<file path="src/rtl/ice_sl_arbiter_pkg.sv">
// Shared definitions for the ICE slave-bus arbiter: FSM encodings, policy codes and width helpers.
package ice_sl_arbiter_pkg;

  typedef enum logic [1:0] {
    ARB_IDLE    = 2'd0,
    ARB_GRANT   = 2'd1,
    ARB_RELEASE = 2'd2
  } arb_state_e;

  localparam logic ARB_MODE_FIXED = 1'b0;
  localparam logic ARB_MODE_RR    = 1'b1;

  function automatic int clog2(input int value);
    int res;
    res = 0;
    for (int i = 0; i < 31; i++) begin
      if ((1 << i) < value) res = i + 1;
    end
    return res;
  endfunction

  // Index/counter widths never collapse to zero bits, even for a single device or disabled watchdog.
  function automatic int width_of(input int value);
    return (clog2(value) < 1) ? 1 : clog2(value);
  endfunction

endpackage

</file>
<file path="src/rtl/ice_sl_arbiter_rr_pick.sv">
// Combinational picker: first set bit of eligible_i at or after the start index, wrapping to 0.
// Fixed-priority mode forces the start index to 0, giving lowest-index-wins.
module ice_rr_pick
  import ice_sl_arbiter_pkg::*;
#(
  parameter int NUM_DEV = 7,
  localparam int IDX_W = width_of(NUM_DEV)
)(
  input  logic [NUM_DEV-1:0] eligible_i,
  input  logic [IDX_W-1:0]   rr_ptr_i,
  input  logic               rr_mode_i,
  output logic [IDX_W-1:0]   winner_o,
  output logic               found_o
);

  localparam logic [IDX_W:0] NUM_DEV_W = NUM_DEV[IDX_W:0];

  logic [IDX_W-1:0]   start;
  logic [NUM_DEV-1:0] rotated;
  logic [IDX_W-1:0]   offset;
  logic [IDX_W:0]     sum;

  always_comb begin
    start   = (rr_mode_i == ARB_MODE_RR) ? rr_ptr_i : '0;
    rotated = NUM_DEV'({eligible_i, eligible_i} >> start);
    offset  = '0;
    for (int i = NUM_DEV - 1; i >= 0; i--) begin
      if (rotated[i]) offset = i[IDX_W-1:0];
    end
    sum      = {1'b0, start} + {1'b0, offset};
    winner_o = (sum >= NUM_DEV_W) ? IDX_W'(sum - NUM_DEV_W) : IDX_W'(sum);
    found_o  = |eligible_i;
  end

endmodule

</file>
<file path="src/rtl/ice_sl_arbiter.sv">
// ICE slave-bus arbiter: grants sl_data ownership by fixed or round-robin policy, with masking and hold watchdog.
// state       | meaning
// ARB_IDLE    | no owner; grant the picked eligible device when the bus controller is ready
// ARB_GRANT   | one device owns the bus until tail, request drop or watchdog expiry
// ARB_RELEASE | one forced bus-idle cycle; round-robin pointer advances past the last owner
module ice_sl_arbiter
  import ice_sl_arbiter_pkg::*;
#(
  parameter int NUM_DEV  = 7,
  parameter int MAX_HOLD = 4096,
  localparam int IDX_W  = width_of(NUM_DEV),
  localparam int HOLD_W = width_of(MAX_HOLD + 1)
)(
  input  logic               clk_i,
  input  logic               reset_i,
  input  logic               rr_mode_i,
  input  logic [NUM_DEV-1:0] req_mask_i,
  input  logic               ds_ready_i,
  input  logic [NUM_DEV-1:0] sl_arb_request_i,
  input  logic               sl_latch_tail_i,
  output logic [NUM_DEV-1:0] sl_arb_grant_o,
  output logic               grant_valid_o,
  output logic [IDX_W-1:0]   grant_idx_o,
  output logic               timeout_o,
  output logic               abort_o,
  output logic [IDX_W-1:0]   event_idx_o
);

  localparam logic [HOLD_W-1:0] HOLD_MAX  = HOLD_W'(MAX_HOLD);
  localparam logic [HOLD_W-1:0] HOLD_LAST = HOLD_W'(MAX_HOLD - 1);
  localparam logic [IDX_W-1:0]  LAST_DEV  = IDX_W'(NUM_DEV - 1);
  localparam bit                WDOG_EN   = (MAX_HOLD != 0);

  arb_state_e         state_q;
  logic [NUM_DEV-1:0] grant_q;
  logic [IDX_W-1:0]   grant_idx_q;
  logic [IDX_W-1:0]   event_idx_q;
  logic [IDX_W-1:0]   rr_ptr_q;
  logic [IDX_W-1:0]   rr_ptr_d;
  logic [HOLD_W-1:0]  hold_q;
  logic               timeout_q;
  logic               abort_q;

  logic [NUM_DEV-1:0] eligible;
  logic [IDX_W-1:0]   winner;
  logic               found;

  assign eligible = sl_arb_request_i & ~req_mask_i;
  assign rr_ptr_d = (grant_idx_q == LAST_DEV) ? '0 : grant_idx_q + IDX_W'(1);

  ice_rr_pick #(.NUM_DEV(NUM_DEV)) u_pick (
    .eligible_i (eligible),
    .rr_ptr_i   (rr_ptr_q),
    .rr_mode_i  (rr_mode_i),
    .winner_o   (winner),
    .found_o    (found)
  );

  always_ff @(posedge clk_i or posedge reset_i) begin
    if (reset_i) begin
      state_q     <= ARB_IDLE;
      grant_q     <= '0;
      grant_idx_q <= '0;
      event_idx_q <= '0;
      rr_ptr_q    <= '0;
      hold_q      <= '0;
      timeout_q   <= 1'b0;
      abort_q     <= 1'b0;
    end else begin
      timeout_q <= 1'b0;
      abort_q   <= 1'b0;
      unique case (state_q)
        ARB_IDLE: begin
          if (ds_ready_i && found) begin
            grant_q     <= NUM_DEV'(1) << winner;
            grant_idx_q <= winner;
            hold_q      <= '0;
            state_q     <= ARB_GRANT;
          end
        end
        ARB_GRANT: begin
          if (hold_q != HOLD_MAX) hold_q <= hold_q + HOLD_W'(1);
          // Release causes are prioritised so at most one of abort/timeout can pulse.
          if (sl_latch_tail_i) begin
            grant_q <= '0;
            state_q <= ARB_RELEASE;
          end else if (!sl_arb_request_i[grant_idx_q]) begin
            abort_q     <= 1'b1;
            event_idx_q <= grant_idx_q;
            grant_q     <= '0;
            state_q     <= ARB_RELEASE;
          end else if (WDOG_EN && hold_q == HOLD_LAST) begin
            timeout_q   <= 1'b1;
            event_idx_q <= grant_idx_q;
            grant_q     <= '0;
            state_q     <= ARB_RELEASE;
          end
        end
        ARB_RELEASE: begin
          rr_ptr_q <= rr_ptr_d;
          state_q  <= ARB_IDLE;
        end
        default: begin
          grant_q <= '0;
          state_q <= ARB_IDLE;
        end
      endcase
    end
  end

  assign sl_arb_grant_o = grant_q;
  assign grant_valid_o  = |grant_q;
  assign grant_idx_o    = grant_idx_q;
  assign timeout_o      = timeout_q;
  assign abort_o        = abort_q;
  assign event_idx_o    = event_idx_q;

endmodule

</file>
<file path="config.mk">
export PLATFORM = asap7
export DESIGN_NAME = ice_sl_arbiter
export DESIGN_NICKNAME = d
export VERILOG_FILES = /design/src/rtl/ice_sl_arbiter_pkg.sv /design/src/rtl/ice_sl_arbiter_rr_pick.sv /design/src/rtl/ice_sl_arbiter.sv
export SDC_FILE = /design/constraint.sdc
export NUM_CORES = 1
export LEC_CHECK = 0
export BUFFER_PORTS_ARGS = -buffer_cell BUFx2_ASAP7_75t_R
export CORE_MARGIN = 2
export CORE_UTILIZATION = 55
export CORNER = BC
export DETAILED_ROUTE_END_ITERATION = 10
export GPL_TIMING_DRIVEN = 0
export PLACE_DENSITY = 0.89
export SETUP_SLACK_MARGIN = 10.0
export SYNTH_ARGS = -nofsm -noshare
export SYNTH_HDL_FRONTEND = slang
export SYNTH_SLANG_ARGS = --single-unit
</file>
<file path="constraint.sdc">
# times in ps, capacitances in fF
create_clock -name clk_i -period 1000 [get_ports clk_i]
set_input_delay 150 -clock clk_i [delete_from_list [all_inputs] [get_ports clk_i]]
set_output_delay 150 -clock clk_i [all_outputs]
set_load 5 [all_outputs]
</file>
==> summary.md, run 1 <==
| Metric | Value |
|---|---|
| Endpoints failing setup | `0` |
| Crit-path max FO | `10` |
| YS warnings | `1` |
| R2R setup slack | `535 ps` |
| Mapped Cells | `304` |
| CTS Hold Buffers Added | `0` |
| Worst slew margin | `39.1%` |
| HP Class | `reg2reg` |
| Reg2reg path depth | `15` |
| Crit-path slowest cell | `FAx1` |
| Final Util | `67.0%` |
| First-pass GRT wire length | `1330 µm` |
| Most frequent cells in the layout | `45 x BUFx2, 43 x INVx1, 33 x DFFASRHQNx1, 33 x TIEHIx1, 22 x AND3x1` |
| WS Path Type | `in2reg` |
| Die area | `154 µm²` |
| Worst-path clk slew | `24 ps` |
| Clock Skews | `4.08 ps` |
| Share of layout cells above drive strength 1 | `39.0%` |
| Initial Util | `57.7%` |
| Hold Crit Endpoint | `hold_q[12]` |
| DP Wirelength | `631 µm` |
| RSZ-0062 raised after global routing | `false` |
| Max cap viols | `0` |
| Final Max Slew Viols | `0` |
| Ys flop type | `DFFASRHQNx1` |
| M3 WL | `367 µm` |
| Largest net degree at the start of global routing | `34` |
| Maximum clock frequency | `1930 MHz` |
| Most common cell after layout, fill and taps aside | `BUFx2` |
| CP startpoint kind | `primary input` |
| Routed M4 length | `120 µm` |
| Initial DRT Pass Iterations | `4` |
| Area Overhead vs Synth | `16.1%` |
| Die width | `12.4 µm` |
| First DRT Iteration DRCs | `126` |
| Setup Fix Bufs, Post-CTS | `0` |
| Period minus WS final | `518 ps` |
| Grt M2 use | `14.7%` |
| CTS tree | `built` |
| Vias per Instance | `7.18` |
| Post-CTS resize count | `0` |
| Worst-path cell chain | `BUFx6f -> INVx6 -> OR3x2 -> OA33x2 -> AND2x2 -> OA211x2 -> NOR2x2 -> AND2x2 -> FAx1 -> INVx1 -> FAx1 -> INVx1 -> AND3x1 -> AND4x2 -> OR3x1` |
| WL/cell | `1.79 µm` |
| Vias in the first global route | `2861` |
| Worst Max-Slew Pin Slew | `195 ps` |
| Diodes inserted | `0` |
| CP Data Required Time | `1023 ps` |
| Synth unique cells | `42` |
| Hold depth | `1` |
| H-tree depth | `2` |
| LEAKAGE | `0.0240 µW` |
| Routed WL | `781 µm` |
| Placer's final routability congestion estimate | `0.589` |
| Port bufs | `33` |
| M4 usage | `2.46%` |
| Synthesized area | `38.9 µm²` |
| Sequential element share of the synthesized area | `32.2%` |
| Die height | `12.4 µm` |
| IO Pins | `35` |
| CTS buffer count | `5` |
| Worst hold start | `hold_q[12]` |
| Status | `completed` |
| Synth async-reset ratio | `100%` |
| M2 WL | `274 µm` |
| Layout Nets | `397` |
| GR peak layer | `M2` |
| Longest Clk Path Bufs | `2` |
| Number of nets with antenna violations after routing | `0` |
| Crit path DAT | `541 ps` |
| Crit-path max cell delay | `90 ps` |
| Setup TNS | `0 ps` |
| Pwr Density | `8180 mW/mm²` |
| Clock Sinks | `33` |
| CTS root buffer | `BUFx2` |
| DR vias | `3138` |
| Core Footprint | `67.4 µm²` |
| Placement Rows | `30` |
| DR DRC count | `0` |
| Post-synthesis register bit count | `33` |
| Tot GR Track Use | `6.34%` |
| Final hold vios | `0` |
| Reg-to-Reg Start | `rr_ptr_q[0]` |
| Crit end category | `flop` |
| Peak supply drop | `2360 µV` |
| Worst-Skew Late Latency | `38 ps` |
| GR Overflow Total | `0` |
| Routing usage on M3 | `12.2%` |
| Mean post-synth cell area | `0.128 µm²` |
| Period utilization | `51.8%` |
| R2r endpoint | `sl_arb_grant_o[5]` |
## state kept, by name (all words and copies together), names as in the netlist
register,flops
abort_o,1
sl_arb_grant_o,7
timeout_o,1
event_idx_o,3
state_q,2
rr_ptr_q,3
hold_q,13
grant_idx_o,3
## Yosys cell counts (2+ instances only)
master | instances | share of area (%)
NAND2x1 | 20 | 4.5
AOI21x1 | 2 | 0.60
AO221x1 | 5 | 1.9
AOI22x1 | 2 | 0.75
OR4x1 | 3 | 0.79
BUFx6f | 3 | 1.1
XOR2x2 | 2 | 0.83
NAND3x1 | 2 | 0.83
OA211x2 | 20 | 6.0
DFFASRHQNx1 | 33 | 32
AND2x2 | 20 | 4.5
AND4x2 | 6 | 1.8
XNOR2x2 | 2 | 0.83
OAI21x1 | 4 | 1.2
FAx1 | 2 | 1.1
BUFx2 | 6 | 1.1
OA33x2 | 11 | 4.1
AO21x1 | 15 | 3.4
OA21x2 | 13 | 3.4
AO221x2 | 3 | 1.2
OR3x2 | 4 | 1.1
INVx1 | 43 | 4.8
NOR3x1 | 4 | 1.7
AND4x1 | 8 | 2.1
OR2x2 | 5 | 1.1
OR3x1 | 15 | 3.4
AND3x1 | 22 | 5.0
NOR2x1 | 10 | 2.3
AO32x1 | 4 | 1.2
INVx2 | 2 | 0.30
OA31x2 | 2 | 1.1
## area by class of cell
| cell class | instances | area [µm²] |
|---|---|---|
| well taps | 60 | 1.75 |
| multi-input cells | 214 | 23.3 |
| plain buffers | 9 | 0.875 |
| flip-flops and latches | 33 | 12.5 |
| clock inverters | 1 | 0.0729 |
| clock buffers | 7 | 0.612 |
| fillers | 361 | 22.2 |
| repair buffers | 33 | 2.41 |
| tie cells | 33 | 1.44 |
| inverters | 47 | 2.19 |
## power by group
part | switching (µW) | total (µW) | internal [µW]
logic | 141 | 263 | 122
registers | 15.9 | 75.4 | 59.4
clock network | 17.0 | 30.0 | 13.0
total | 174 | 369 | 195
## cells by family (layout without fill, tap and decap cells)
| logic type | after synthesis | in the layout | synth area share [%] |
|---|---|---|---|
| xor gates and xnor gates | 5 | 5 | 2.10 |
| DFF | 33 | 33 | 32.2 |
| buffers and inverters | 56 | 97 | 7.88 |
| other | 1 | 33 | 0.113 |
| AOI/OAI and AO/OA | 85 | 85 | 26.7 |
| adders and majority gates | 2 | 2 | 1.05 |
| and+or+nand+nor | 122 | 122 | 29.9 |
## layer usage
| metal | vias up | part of all wire (%) |
|---|---|---|
| M7 | - | 0 |
| M6 | 0 | 0 |
| M5 | 0 | 2.4 |
| M4 | 23 | 15 |
| M3 | 245 | 47 |
| M2 | 1656 | 35 |
| M1 | 1214 | - |
## worst max-delay path by stage
stage / startpoint / end / slack [ps] / depth (start not counted)
global placement: rr_mode_i / sl_arb_grant_o[5] / 451 / 15
finish: rr_mode_i / sl_arb_grant_o[5] / 482 / 15
global route: rr_mode_i / sl_arb_grant_o[5] / 467 / 15
CTS: rr_mode_i / sl_arb_grant_o[5] / 485 / 15
detailed placement: rr_mode_i / sl_arb_grant_o[5] / 447 / 15
floorplan: rr_mode_i / sl_arb_grant_o[5] / 483 / 15
## stage by stage
stage / hold slack (ps) / std cells / area (µm²) / setup WS [ps] / total power (µW)
floorplan: 41.8 / 336 / 40.3 / 483 / 305
global placement: 44.7 / 429 / 44.4 / 451 / 337
detailed placement: 45.3 / 429 / 44.4 / 447 / 340
CTS: 46.2 / 437 / 45.1 / 485 / 369
global route: 47.7 / 437 / 45.1 / 467 / 384
finish: 46.7 / 437 / 45.1 / 482 / 369
## critical path: cells and delay by family
family / cells / cell delay, ps
AND/OR/NAND/NOR: 7 / 146
buffers and inverters: 4 / 77
AO/OA/AOI/OAI: 2 / 58
adder cells (fa/ha/maj): 2 / 104
Power figures use the tool's default switching activity.
==> run 2, diff against run 1 <==
- CORE_UTILIZATION: 55 -> 54
- PLACE_DENSITY: 0.89 -> 0.91
- clock period: 1000 -> 455 ps (I/O delays scaled with it)
==> run 2 against run 1 <==
  * Non-clock buffer count rose by 1
  * Via count barely moved
  * Critical path depth rose by 1
  * Count of clock-buffer cells in the layout did not move
  * First-iteration DRC count fell by 13%
  * Flip-flop and latch count did not move
  * Core utilization fell by 0.73 points
  * Final area rose by 0.19%
  * Die area rose by 1.3%
  * Combinational power rose by 120%
==> summary.md, run 2 (synthesized netlist as in run 1, its figures left out) <==
| Metric | Value |
|---|---|
| CTS tree | `built (unchanged)` |
| Crit path DAT | `428 ps (was 541 ps)` |
| H-tree depth | `2 (unchanged)` |
| M2 WL | `274 µm (unchanged)` |
| Diodes inserted | `0 (unchanged)` |
| LEAKAGE | `0.0241 µW (was 0.0240 µW)` |
| Clock Sinks | `33 (unchanged)` |
| Port bufs | `33 (unchanged)` |
| WL/cell | `1.75 µm (was 1.79 µm)` |
| Hold WS | `45.4 ps (was 46.7 ps)` |
| Post-route worst setup slack | `51.3 ps (was 482 ps)` |
| Longest Clk Path Bufs | `2 (unchanged)` |
| Status | `completed (unchanged)` |
| HP Class | `reg2reg (unchanged)` |
| Pwr Density | `18000 mW/mm² (was 8180 mW/mm²)` |
| Tot GR Track Use | `6.02% (was 6.34%)` |
| Vias in the first global route | `2771 (was 2861)` |
| Die height | `12.5 µm (was 12.4 µm)` |
| Period minus WS final | `404 ps` |
| Reg2reg path depth | `16 (was 15)` |
| First DRT Iteration DRCs | `110 (was 126)` |
| Hold depth | `1 (unchanged)` |
| DR vias | `3140 (was 3138)` |
| First-pass GRT wire length | `1270 µm (was 1330 µm)` |
| Period utilization | `88.7%` |
| Worst Max-Slew Pin Slew | `202 ps (was 195 ps)` |
| Area Overhead vs Synth | `16.3% (was 16.1%)` |
| Reg-to-Reg Start | `rr_ptr_q[0] (unchanged)` |
| R2R setup slack | `51 ps (was 535 ps)` |
| Worst hold start | `rr_ptr_q[2] (was hold_q[12])` |
| Setup TNS | `0 ps (unchanged)` |
| Placer's final routability congestion estimate | `0.571 (was 0.589)` |
| Layout Nets | `398 (was 397)` |
| Clock Skews | `4.37 ps (was 4.08 ps)` |
| Fill cell total of the finished layout | `359 (was 361)` |
| Routed WL | `766 µm (was 781 µm)` |
| Dpl ws | `-13.1 ps (was 447 ps)` |
| Peak supply drop | `4550 µV (was 2360 µV)` |
| Max reg flops | `13 (unchanged)` |
| Hold Crit Endpoint | `rr_ptr_q[2] (was hold_q[12])` |
| Worst-path clk slew | `24 ps (about the same)` |
| RSZ-0062 raised after global routing | `false (unchanged)` |
| Vias per Instance | `7.17 (was 7.18)` |
| Placement Rows | `30 (unchanged)` |
| Routed M4 length | `108 µm (was 120 µm)` |
| CP Data Required Time | `479 ps (was 1023 ps)` |
| Final hold vios | `0 (unchanged)` |
| CTS root buffer | `BUFx2 (unchanged)` |
| Maximum clock frequency | `2480 MHz` |
| IO Pins | `35 (unchanged)` |
| Worst-Skew Late Latency | `38 ps (about the same)` |
| Largest net degree at the start of global routing | `34 (unchanged)` |
| GR Overflow Total | `0 (unchanged)` |
| Worst slew margin | `37.0% (was 39.1%)` |
| Most frequent cells in the layout | `45 x BUFx2, 43 x INVx1, 33 x DFFASRHQNx1, 33 x TIEHIx1, 22 x AND3x1 (unchanged)` |
| R2r endpoint | `sl_arb_grant_o[2] (was sl_arb_grant_o[5])` |
| Final Power | `814 µW (was 369 µW)` |
| Initial Util | `57.0% (was 57.7%)` |
| Final Max Slew Viols | `0 (unchanged)` |
| M3 WL | `366 µm (was 367 µm)` |
| Crit end category | `flop (unchanged)` |
| Share of layout cells above drive strength 1 | `39.2% (was 39.0%)` |
| Die area | `156 µm² (was 154 µm²)` |
| Die width | `12.5 µm (was 12.4 µm)` |
| Max cap viols | `0 (unchanged)` |
| Core Footprint | `68.2 µm² (was 67.4 µm²)` |
| Endpoints failing setup | `0 (unchanged)` |
| Number of nets with antenna violations after routing | `0 (unchanged)` |
| Initial DRT Pass Iterations | `4 (unchanged)` |
| WS Path Type | `reg2reg (was in2reg)` |
| Most common cell after layout, fill and taps aside | `BUFx2 (unchanged)` |
| DR DRC count | `0 (unchanged)` |
| DP Wirelength | `618 µm (was 631 µm)` |
| CP startpoint kind | `flop (was primary input)` |
| Most flops, register | `hold_q (unchanged)` |
| CTS buffer count | `5 (unchanged)` |
| Crit-path max FO | `10 (unchanged)` |
## run 2: cell types whose count changed in the layout (fill, tap and decap cells not counted)
cell / before / now
BUFx3: 0 / 1
## run 2: how the worst max path moves through the flow
stage                start                 to  slack [ps]
3_3_place_gp     rr_mode_i  sl_arb_grant_o[5]         -13
6_report       rr_ptr_q[0]  sl_arb_grant_o[2]          51
3_5_place_dp     rr_mode_i  sl_arb_grant_o[5]         -13
5_1_grt        rr_ptr_q[0]     grant_idx_o[1]          41
2_1_floorplan    rr_mode_i  sl_arb_grant_o[5]          19
4_1_cts        rr_ptr_q[0]  sl_arb_grant_o[2]          55
## run 2: final cells by class
cell class              instances  area (µm²)  area share, %
multi-input cells             214        23.3           51.5
flip-flops and latches         33        12.5           27.7
repair buffers                 34        2.49           5.52
inverters                      47        2.19           4.84
well taps                      60        1.75           3.87
tie cells                      33        1.44           3.19
plain buffers                   9       0.875           1.94
clock buffers                   7       0.612           1.35
clock inverters                 1      0.0729          0.161
## run 2: through the flow
| step | instances | cell area, µm² | util [%] |
|---|---|---|---|
| 2_1_floorplan | 336 | 40.3 | - |
| 5_1_grt | 438 | 45.2 | 66.2 |
| 3_5_place_dp | 429 | 44.4 | 65.1 |
| 4_1_cts | 438 | 45.2 | 66.2 |
| 6_report | 438 | 45.2 | 66.2 |
| 3_3_place_gp | 429 | 44.4 | 65.1 |
## run 2: critical path: stages, from the launching register on
cell         delay (ps)
DFFASRHQNx1          64
INVx3                12
BUFx6f               16
AND4x2               31
OA33x2               25
NAND2x1              10
OA211x2              33
NOR2x2               12
AND2x2               20
FAx1                 14
INVx1                13
FAx1                 40
BUFx3                23
AND2x2               16
AND3x1               17
OA211x2              20
AO221x1              19
## run 2: per-layer routing
layer / track usage, % / up-vias / share of wire (%)
M5: 1.47 / 0 / 2.2
M4: 2.21 / 24 / 14
M7: 0 / - / 0
M6: 0 / 0 / 0
M3: 12.1 / 233 / 48
M2: 13.4 / 1668 / 36
M1: - / 1215 / -
## run 2: report_power, final
group | total [µW] | switching [µW] | internal [µW]
Combinational | 584 | 311 | 272
Clock | 65.6 | 37.1 | 28.6
Sequential | 165 | 34.4 | 131
Total | 814 | 383 | 432
## run 2: timing repair
item,in CTS,in global routing
resized for setup,0,0
hold buffers,0,0
endpoints found under the setup margin,5,0
setup buffers,1,0
endpoints found under the hold margin,0,0
==> run 3, diff against run 2 <==
- ABC_AREA: default -> 1
- PLACE_DENSITY: 0.91 -> 0.9
==> run 3 against run 2 <==
  * Clock skew fell by 0.93 ps
  * Fmax fell by 5.8%
  * Sequential power fell by 7%
==> summary.md, run 3 <==
| Metric | Value |
|---|---|
| Status | `completed (unchanged)` |
| Die area | `173 µm² (was 156 µm²)` |
| Peak supply drop | `4560 µV (was 4550 µV)` |
| Maximum clock frequency | `2330 MHz (was 2480 MHz)` |
| Dominant cells by area after synthesis | `DFFASRHQNx1 28%, OAI21x1 13%, AOI21x1 11%, NAND2x1 9.9%, INVx1 6.4% (was DFFASRHQNx1 32%, OA211x2 6.0%, AND3x1 5.0%, INVx1 4.8%, AND2x2 4.5%)` |
| Area Overhead vs Synth | `14.5% (was 16.3%)` |
| First DRT Iteration DRCs | `44 (was 110)` |
| Max cap viols | `0 (unchanged)` |
| YS warnings | `1 (unchanged)` |
| Die width | `13.1 µm (was 12.5 µm)` |
| Final hold vios | `0 (unchanged)` |
| Worst-path clk slew | `25 ps (was 24 ps)` |
| Tot GR Track Use | `5.86% (was 6.02%)` |
| Mean post-synth cell area | `0.120 µm² (was 0.128 µm²)` |
| WS Path Type | `reg2reg (unchanged)` |
| CTS root buffer | `BUFx2 (unchanged)` |
| H-tree depth | `2 (unchanged)` |
| Synthesized area | `45.1 µm² (was 38.9 µm²)` |
| Worst hold start | `hold_q[1] (was rr_ptr_q[2])` |
| Hold Crit Endpoint | `hold_q[1] (was rr_ptr_q[2])` |
| Clock Skews | `3.43 ps (was 4.37 ps)` |
| Port bufs | `34 (was 33)` |
| GR Overflow Total | `0 (unchanged)` |
| Final Power | `866 µW (was 814 µW)` |
| Compound-Gate Fraction of Synth Area | `31.6% (was 26.7%)` |
| CTS buffer count | `5 (unchanged)` |
| CTS Hold Buffers Added | `0 (unchanged)` |
| Placer's final routability congestion estimate | `0.577 (was 0.571)` |
| Synth async-reset ratio | `100% (unchanged)` |
| Crit path DAT | `454 ps (was 428 ps)` |
| M3 WL | `435 µm (was 366 µm)` |
| Clock Sinks | `33 (unchanged)` |
| CTS tree | `built (unchanged)` |
| RSZ-0062 raised after global routing | `false (unchanged)` |
| Most frequent cells in the layout | `66 x INVx1, 51 x NAND2x1, 51 x OAI21x1, 42 x BUFx2, 41 x AOI21x1 (was 45 x BUFx2, 43 x INVx1, 33 x DFFASRHQNx1, 33 x TIEHIx1, 22 x AND3x1)` |
| DR DRC count | `0 (unchanged)` |
| R2r endpoint | `sl_arb_grant_o[2] (unchanged)` |
| Worst Max-Slew Pin Slew | `194 ps (was 202 ps)` |
| Crit end category | `flop (unchanged)` |
| Diodes inserted | `0 (unchanged)` |
| Fill cell total of the finished layout | `413 (was 359)` |
| Pwr Density | `16800 mW/mm² (was 18000 mW/mm²)` |
| WL/cell | `1.60 µm (was 1.75 µm)` |
| Sequential element share of the synthesized area | `27.8% (was 32.2%)` |
| Commonest cells post-synth | `66 x INVx1, 51 x NAND2x1, 51 x OAI21x1, 41 x AOI21x1, 33 x DFFASRHQNx1 (was 43 x INVx1, 33 x DFFASRHQNx1, 22 x AND3x1)` |
| Endpoints failing setup | `0 (unchanged)` |
| Crit-path max cell delay | `58 ps (was 64 ps)` |
| Longest Clk Path Bufs | `2 (unchanged)` |
| Vias in the first global route | `3084 (was 2771)` |
| Die height | `13.1 µm (was 12.5 µm)` |
| Most flops, register | `hold_q (unchanged)` |
| HP Class | `reg2reg (unchanged)` |
| Routed WL | `824 µm (was 766 µm)` |
| First-pass GRT wire length | `1380 µm (was 1270 µm)` |
| Reg-to-Reg Start | `rr_ptr_q[0] (unchanged)` |
| Post-synthesis register bit count | `33 (unchanged)` |
| R2R setup slack | `26 ps (was 51 ps)` |
| Largest net degree at the start of global routing | `34 (unchanged)` |
| Routed M4 length | `58 µm (was 108 µm)` |
| DP Wirelength | `709 µm (was 618 µm)` |
| Crit-path slowest cell | `FAx1 (was DFFASRHQNx1)` |
| CP Data Required Time | `481 ps (was 479 ps)` |
| Worst-Skew Late Latency | `39 ps (was 38 ps)` |
| Post-CTS resize count | `0 (unchanged)` |
| IO Pins | `35 (unchanged)` |
| Worst-path cell chain | `INVx2 -> NAND2x2 -> BUFx6f -> NAND2x2 -> AOI21x1 -> OAI21x1 -> NAND2x1 -> INVx1 -> OAI21x1 -> NAND3x1 -> INVx1 -> FAx1 -> INVx1 -> FAx1 -> INVx1 -> AOI211x1 -> NOR2x2 -> OAI21x1 -> OAI21x1 (was INVx3 -> BUFx6f -> AND4x2 -> OA33x2 -> NAND2x1 -> OA211x2 -> NOR2x2 -> AND2x2 -> FAx1 -> INVx1 -> FAx1 -> BUFx3 -> AND2x2 -> AND3x1 -> OA211x2 -> AO221x1)` |
| Crit path from | `rr_ptr_q[0] (unchanged)` |
| Hold depth | `1 (unchanged)` |
| Main combinational cell family by area after synthesis | `compound AO/OA/AOI/OAI gates (was simple AND/OR/NAND/NOR gates)` |
| Hold WS | `40.8 ps (was 45.4 ps)` |
| Period minus WS final | `429 ps (was 404 ps)` |
| Crit-path max FO | `10 (unchanged)` |
| Post-synthesis xor/xnor area fraction | `0% (was 2.10%)` |
| Share of layout cells above drive strength 1 | `20.7% (was 39.2%)` |
| Initial DRT Pass Iterations | `2 (was 4)` |
| Top-area cell type share of the netlist area | `27.8% (was 32.2%)` |
| Max reg flops | `13 (unchanged)` |
| Simple-Gate Fraction of Synth Area | `28.4% (was 29.9%)` |
| M2 WL | `298 µm (was 274 µm)` |
| Most common cell after layout, fill and taps aside | `INVx1 (was BUFx2)` |
| Vias per Instance | `6.42 (was 7.17)` |
| CP startpoint kind | `flop (unchanged)` |
| Final Max Slew Viols | `0 (unchanged)` |
| Layout Nets | `470 (was 398)` |
| Adder-cell share of the synthesized area | `0.906% (was 1.05%)` |
| Initial Util | `55.8% (was 57.0%)` |
| Setup Fix Bufs, Post-CTS | `0 (was 1)` |
| LEAKAGE | `0.0278 µW (was 0.0241 µW)` |
| Number of nets with antenna violations after routing | `0 (unchanged)` |
| Worst slew margin | `39.3% (was 37.0%)` |
| Count leader, synth | `INVx1 (unchanged)` |
| Reg2reg path depth | `19 (was 16)` |
| Synth unique cells | `36 (was 42)` |
| Ys flop type | `DFFASRHQNx1 (unchanged)` |
| Mapped Cells | `375 (was 304)` |
| Period utilization | `94.2% (was 88.7%)` |
| Synth area leader | `DFFASRHQNx1 (unchanged)` |
| Core Footprint | `80.8 µm² (was 68.2 µm²)` |
| DR vias | `3315 (was 3140)` |
| Placement Rows | `33 (was 30)` |
[run 3: worst max path at each step]
| stage | endpoint | slack (ps) | cells after the start |
|---|---|---|---|
| 3_5_place_dp | sl_arb_grant_o[6] | -21 | 20 |
| 6_report | sl_arb_grant_o[2] | 26 | 19 |
| 5_1_grt | sl_arb_grant_o[6] | 9 | 19 |
| 2_1_floorplan | sl_arb_grant_o[4] | 32 | 19 |
| 3_3_place_gp | sl_arb_grant_o[6] | -16 | 20 |
| 4_1_cts | sl_arb_grant_o[6] | 14 | 19 |
[run 3: cells by family (layout without fill, tap and decap cells)]
| kind of cell | count (synthesis) | count (layout) |
|---|---|---|
| buf+inv | 81 | 124 |
| simple gates | 131 | 131 |
| compound gates | 127 | 127 |
| other cells | 1 | 33 |
| flops | 33 | 33 |
| fa+ha+maj | 2 | 2 |
[run 3: cell type report]
cell class                      instances  area [µm²]  area share (%)
Tie cell                               33        1.44            2.80
Clock buffer                            5       0.365           0.707
Sequential cell                        33        12.5            24.3
Clock inverter                          3       0.262           0.509
Inverter                               69        3.16            6.13
Tap cell                               66        1.92            3.73
Buffer                                 12        1.88            3.65
Timing Repair Buffer                   35        2.57            4.97
Multi-Input combinational cell        260        27.5            53.3
[run 3: power breakdown]
group          total, µW  leakage, µW  internal, µW  switching (µW)
Clock               61.5     0.000413          19.4            42.0
Sequential           153      0.00348           131            21.8
Combinational        652       0.0239           231             420
[run 3: critical path: cells and delay by family (launching register included)]
kind,cells,cell delay [ps]
compound gates,6,92
fa+ha+maj,2,77
buf+inv,6,100
flops,1,55
simple gates,5,85
[run 3: metrics by stage]
step / area (µm²) / util, % / instances / TNS, ps / worst slack (ps)
global placement: 50.9 / 62.9 / 507 / -71.0 / -16.2
CTS: 51.5 / 63.7 / 515 / 0 / 14.2
global route: 51.6 / 63.8 / 516 / 0 / 8.51
finish: 51.6 / 63.8 / 516 / 0 / 26.4
detailed placement: 50.9 / 62.9 / 507 / -104 / -21.4
floorplan: 46.5 / - / 407 / 0 / 32.3
[run 3: layer usage]
| metal | track usage (%) | vias up | share of wire, % |
|---|---|---|---|
| M4 | 1.10 | 36 | 7.0 |
| M7 | 0 | - | 0 |
| M1 | - | 1332 | - |
| M2 | 12.5 | 1774 | 36 |
| M3 | 12.6 | 171 | 53 |
| M6 | 0 | 0 | 0 |
| M5 | 1.98 | 2 | 3.9 |
